===== src/rtl/m_data_mem_responder.sv =====
// Data-port responder for the single-cycle core: word RAM plus an MMIO window
// with a cycle counter, a console TX FIFO with valid/ready drain, and status.
module m_data_mem_responder #(
  parameter int RAM_WORDS  = 64,
  parameter int FIFO_DEPTH = 4
) (
  input  logic        i_clk,
  input  logic        i_reset,
  input  logic        i_WE,
  input  logic [31:0] i_address,
  input  logic [31:0] i_data_to_mem,
  output logic [31:0] o_data_from_mem,
  output logic [31:0] o_tx_data,
  output logic        o_tx_valid,
  input  logic        i_tx_ready,
  output logic        o_fault
);
  localparam int AW = $clog2(RAM_WORDS);
  localparam int PW = $clog2(FIFO_DEPTH);
  localparam int CW = PW + 1;

  logic [31:0]   mem [RAM_WORDS];
  logic [31:0]   fifo_mem [FIFO_DEPTH];
  logic [PW-1:0] rd_ptr_reg, wr_ptr_reg;
  logic [CW-1:0] count_reg;
  logic [31:0]   cycle_reg;
  logic          overflow_reg;
  logic          fault_reg;

  logic is_mmio, is_ram, is_cycle, is_tx, is_status;
  logic wr_en, tx_empty, tx_full, pop, push_req, push, push_drop;
  logic [31:0] count_ext;
  logic [2:0]  count_sat;
  logic        unused_addr_bits;

  // Byte offset bits are meaningless for word-only accesses.
  assign unused_addr_bits = ^i_address[1:0];

  assign is_mmio   = (i_address[31:16] == 16'hFFFF);
  assign is_ram    = !is_mmio && (i_address[31:2] < 30'(RAM_WORDS));
  assign is_cycle  = is_mmio && (i_address[15:2] == 14'd0);
  assign is_tx     = is_mmio && (i_address[15:2] == 14'd1);
  assign is_status = is_mmio && (i_address[15:2] == 14'd2);

  // Reset swallows any store issued in the same cycle.
  assign wr_en     = i_WE && !i_reset;
  assign tx_empty  = (count_reg == '0);
  assign tx_full   = (count_reg == CW'(FIFO_DEPTH));
  assign pop       = !tx_empty && i_tx_ready;
  assign push_req  = wr_en && is_tx;
  assign push      = push_req && (!tx_full || pop);
  assign push_drop = push_req && !push;

  always_ff @(posedge i_clk) begin
    if (wr_en && is_ram) begin
      mem[i_address[2 +: AW]] <= i_data_to_mem;
    end
  end

  always_ff @(posedge i_clk) begin
    if (push) begin
      fifo_mem[wr_ptr_reg] <= i_data_to_mem;
    end
  end

  always_ff @(posedge i_clk) begin
    if (i_reset) begin
      cycle_reg    <= '0;
      rd_ptr_reg   <= '0;
      wr_ptr_reg   <= '0;
      count_reg    <= '0;
      overflow_reg <= 1'b0;
      fault_reg    <= 1'b0;
    end else begin
      cycle_reg <= (wr_en && is_cycle) ? i_data_to_mem : cycle_reg + 32'd1;
      if (pop) begin
        rd_ptr_reg <= rd_ptr_reg + 1'b1;
      end
      if (push) begin
        wr_ptr_reg <= wr_ptr_reg + 1'b1;
      end
      case ({push, pop})
        2'b10:   count_reg <= count_reg + 1'b1;
        2'b01:   count_reg <= count_reg - 1'b1;
        default: count_reg <= count_reg;
      endcase
      // A dropped push outranks a same-cycle clear request.
      if (push_drop) begin
        overflow_reg <= 1'b1;
      end else if (wr_en && is_status && i_data_to_mem[2]) begin
        overflow_reg <= 1'b0;
      end
      if (wr_en && !is_ram && !is_mmio) begin
        fault_reg <= 1'b1;
      end
    end
  end

  always_comb begin
    count_ext = 32'(count_reg);
    count_sat = (count_ext > 32'd7) ? 3'd7 : count_ext[2:0];
  end

  always_comb begin
    o_data_from_mem = '0;
    if (is_ram) begin
      o_data_from_mem = mem[i_address[2 +: AW]];
    end else if (is_cycle) begin
      o_data_from_mem = cycle_reg;
    end else if (is_status) begin
      o_data_from_mem = {26'b0, count_sat, overflow_reg, tx_full, tx_empty};
    end
  end

  assign o_tx_valid = !tx_empty;
  assign o_tx_data  = tx_empty ? 32'd0 : fifo_mem[rd_ptr_reg];
  assign o_fault    = fault_reg;
endmodule

===== config.mk =====
export PLATFORM = asap7
export DESIGN_NAME = m_data_mem_responder
export DESIGN_NICKNAME = d
export VERILOG_FILES = /design/src/rtl/m_data_mem_responder.sv
export SDC_FILE = /design/constraint.sdc
export NUM_CORES = 2
export LEC_CHECK = 0
export ABC_AREA = 1
export BUFFER_PORTS_ARGS = -buffer_cell BUFx2_ASAP7_75t_R
export CAP_MARGIN = 20
export CORE_UTILIZATION = 49
export CORNER = TC
export CTS_CLUSTER_DIAMETER = 15
export DETAILED_ROUTE_END_ITERATION = 10
export PLACE_DENSITY = 0.68
export SLEW_MARGIN = 20
export SYNTH_ARGS = -nofsm -noshare
export SYNTH_HDL_FRONTEND = slang
export SYNTH_SLANG_ARGS = --single-unit
export TNS_END_PERCENT = 5

===== constraint.sdc =====
# times in ps, capacitances in fF
create_clock -name i_clk -period 380 [get_ports i_clk]
set_input_delay 38 -clock i_clk [delete_from_list [all_inputs] [get_ports i_clk]]
set_output_delay 38 -clock i_clk [all_outputs]
set_load 2 [all_outputs]

==> metrics.yaml <==
status: "finished with violations"
violations: "setup timing"
syn_to_final_growth_pct: 8.625
ys_top_cells_by_area: "DFFHQNx1 39%, NAND2x1 18%, OAI21x1 14%"
fillers: 17769
die-height_um: 60.13
htree_levels: 3
end_kind: "output port"
dp_hpwl_um: 28610
cts.clk_slew.worst_paths_ps: 17
port_buffers: 131
arrival_ps: 437
wl_m2_um: 15640
netlist_area_um2: 1656
yosysTopAreaCell: "DFFHQNx1"
grt_pass1_vias: 96674
grt_start_max_net_pins: 65
synth_seq_cells: 2219
drt-total-wl_um: 40210
coreArea_um2: 3354
largest_register_ffs: 2048
finalClockSkew_ps: 12.22
maxSlewHeadroom_pct: 24.15
cts.sinks: 2219
synth_top_area_share_pct: 39.09
cts_buffers: 124
fmax_mhz: 2107
ys_seq_area_share_pct: 39.09
hold_viol_final: 0
crit_chain: "BUFx8, INVx8, BUFx3, BUFx6f, NAND2x1, AO21x1, AO21x1, AOI21x1, NOR2x1, NAND2x1, OAI21x1, NAND2x1, BUFx3"
cap_violations: 0
num_vias: 113533
fin_area_um2: 1798
antennaDiodeCount: 0
first_pass_iters: 6
clockRootBuffer: "BUFx16f"
dieWidth_um: 60.13
syn_avg_cell_area_um2: 0.1194
power_density_nw_per_um2: 8156
clock_latency_ps: 131
dpl_cell_area_um2: 1709
layout-drive-gt1-share_pct: 12.98
grt_usage_pct: 13.00
nets: 14241
grt_pass1_wl_um: 58350
antenna_left: 0
cp.required_ps: 342
die_area_um2: 3615
path_common_cell: "NAND2x1"
dr_wl_m4_um: 4281
final_cells: 14912
fin_ws_ps: -94.72
clock_path_buffers: 4
slowest_delay_ps: 44
synth.net_count: 13934
route.detailed.drc: 0
gp_congestion: 0.5901
ys.warnings.count: 1
cts_tree: "done"
worst_pin_slew_ps: 242.7
placed_cells: 14477
io_pins: 134
fin_crit_sh_pct: 124.9
period_needed_ps: 474.7
row_count: 214
ir_drop_mv: 7.089
slew_violations: 0
min_path_type: "input pin to flop"
initial_core_util_pct: 49.36
setup_viol: 60
via_per_inst: 7.614
grt_overflow: 0
r2r_slack_ps: 55
wl_per_cell_um: 2.696
drt_iter0_drc: 1707
leakage_nw: 1897
dr_wl_m3_um: 19470
synthCells: 13866
rsz0062_at_grt: "yes"
synth_cell_types: 33
cp_max_fo: 15
path_class: "input pin to output port"
cpMaxStageDelayCell: "BUFx3"
cp-start-kind: "input pin"
==> cells in the final DEF, fill, tap and decap left out, types with 9 or more instances in the layout <==
cell	instances
AND2x2	92
AND3x1	57
AND4x1	26
AO21x1	1576
AO21x2	22
AOI211x1	27
AOI21x1	297
AOI22x1	180
BUFx10	40
BUFx16f	9
BUFx2	311
BUFx24	134
BUFx3	533
BUFx4f	31
BUFx6f	402
DFFHQNx1	2217
INVx1	1944
INVx2	38
INVx3	47
NAND2x1	3461
NAND2x2	72
NAND3x1	24
NOR2x1	629
NOR2x2	25
OA21x2	55
OAI21x1	1955
XOR2x2	20
==> layout make-up <==
| type | instances | area, µm² | area share [%] |
|---|---|---|---|
| tap | 644 | 18.78 | 1.044 |
| timing repair buffer | 1264 | 134.6 | 7.483 |
| clock inverter | 21 | 2.639 | 0.1467 |
| inverter | 2018 | 90.10 | 5.011 |
| clock buffer | 200 | 67.36 | 3.746 |
| sequential | 2219 | 647.1 | 35.98 |
| multi-input combinational | 8546 | 837.8 | 46.59 |
==> cells by family (layout without fill, tap and decap cells) <==
| logic type | after synthesis | count (layout) | share of synthesized area [%] |
|---|---|---|---|
| simple gates | 4412 | 4412 | 23.72 |
| compound gates | 4114 | 4114 | 26.55 |
| buf+inv | 3101 | 3503 | 10.45 |
| flops | 2219 | 2219 | 39.09 |
| xor+xnor | 20 | 20 | 0.1938 |
==> report_power, final <==
part	internal [mW]	leakage, nW	switching (mW)
clock	3.95	110	2.54
sequential	6.93	483	0.00854
combinational	0.406	1300	0.840
==> worst paths after layout <==
kind | start | endpoint | cells past startpoint
min reg2reg | o_fault$_SDFFE_PP0P_ | o_fault$_SDFFE_PP0P_ | 1
max reg2reg | count_reg[0]$_SDFFE_PP0P_ | fifo_mem[0][8]$_DFFE_PP_ | 11
max | i_address[2] | o_data_from_mem[25] | 13
min | i_data_to_mem[5] | fifo_mem[0][5]$_DFFE_PP_ | 6
==> routing by layer <==
| layer | part of all wire (%) | up-vias | GRT usage [%] |
|---|---|---|---|
| M1 | - | 43694 | - |
| M2 | 39 | 63515 | 32.17 |
| M3 | 48 | 5870 | 26.70 |
| M4 | 11 | 444 | 2.535 |
| M5 | 2.0 | 10 | 1.728 |
| M7 | 0 | - | 0 |
| M6 | 0.070 | 0 | 0.06261 |
==> Yosys cell counts (all sizes together) <==
library cell,count
NAND2,3533
DFFHQN,2219
INV,2018
OAI21,1955
AO21,1598
BUF,1083
NOR2,654
AOI21,297
AOI22,180
AND2,92
AND3,58
OA21,55
AND4,27
AOI211,27
NAND3,27
XOR2,20
OR3,8
OR4,8
NOR3,4
AO22,2
AND5,1
==> worst max-delay path: cells and delay by family <==
family | cells | cell delay, ps
AOI/OAI and AO/OA | 4 | 105
buffers and inverters | 5 | 151
and+or+nand+nor | 4 | 104
==> timing repair <==
action,in CTS,in global routing
endpoints found under the setup margin,65,65
pin swaps,48,24
resized for setup,71,50
setup buffers,3,3
endpoints found under the hold margin,595,0
hold buffers,208,0
==> metrics by stage <==
stage	setup slack [ps]	utilization, %	setup TNS (ps)	total power, mW	hold WS, ps
finish	-94.72	53.61	-2697	14.67	22.93
global route	-108.2	53.61	-3876	14.90	15.13
CTS	-112.3	53.58	-3784	14.66	0.005704
detailed placement	-95.95	50.95	-6996	8.359	54.08
global placement	-98.18	50.95	-7175	8.359	53.69
floorplan	43.81	-	0	7.966	51.94
Note: power is estimated with default switching activity, not from simulation.
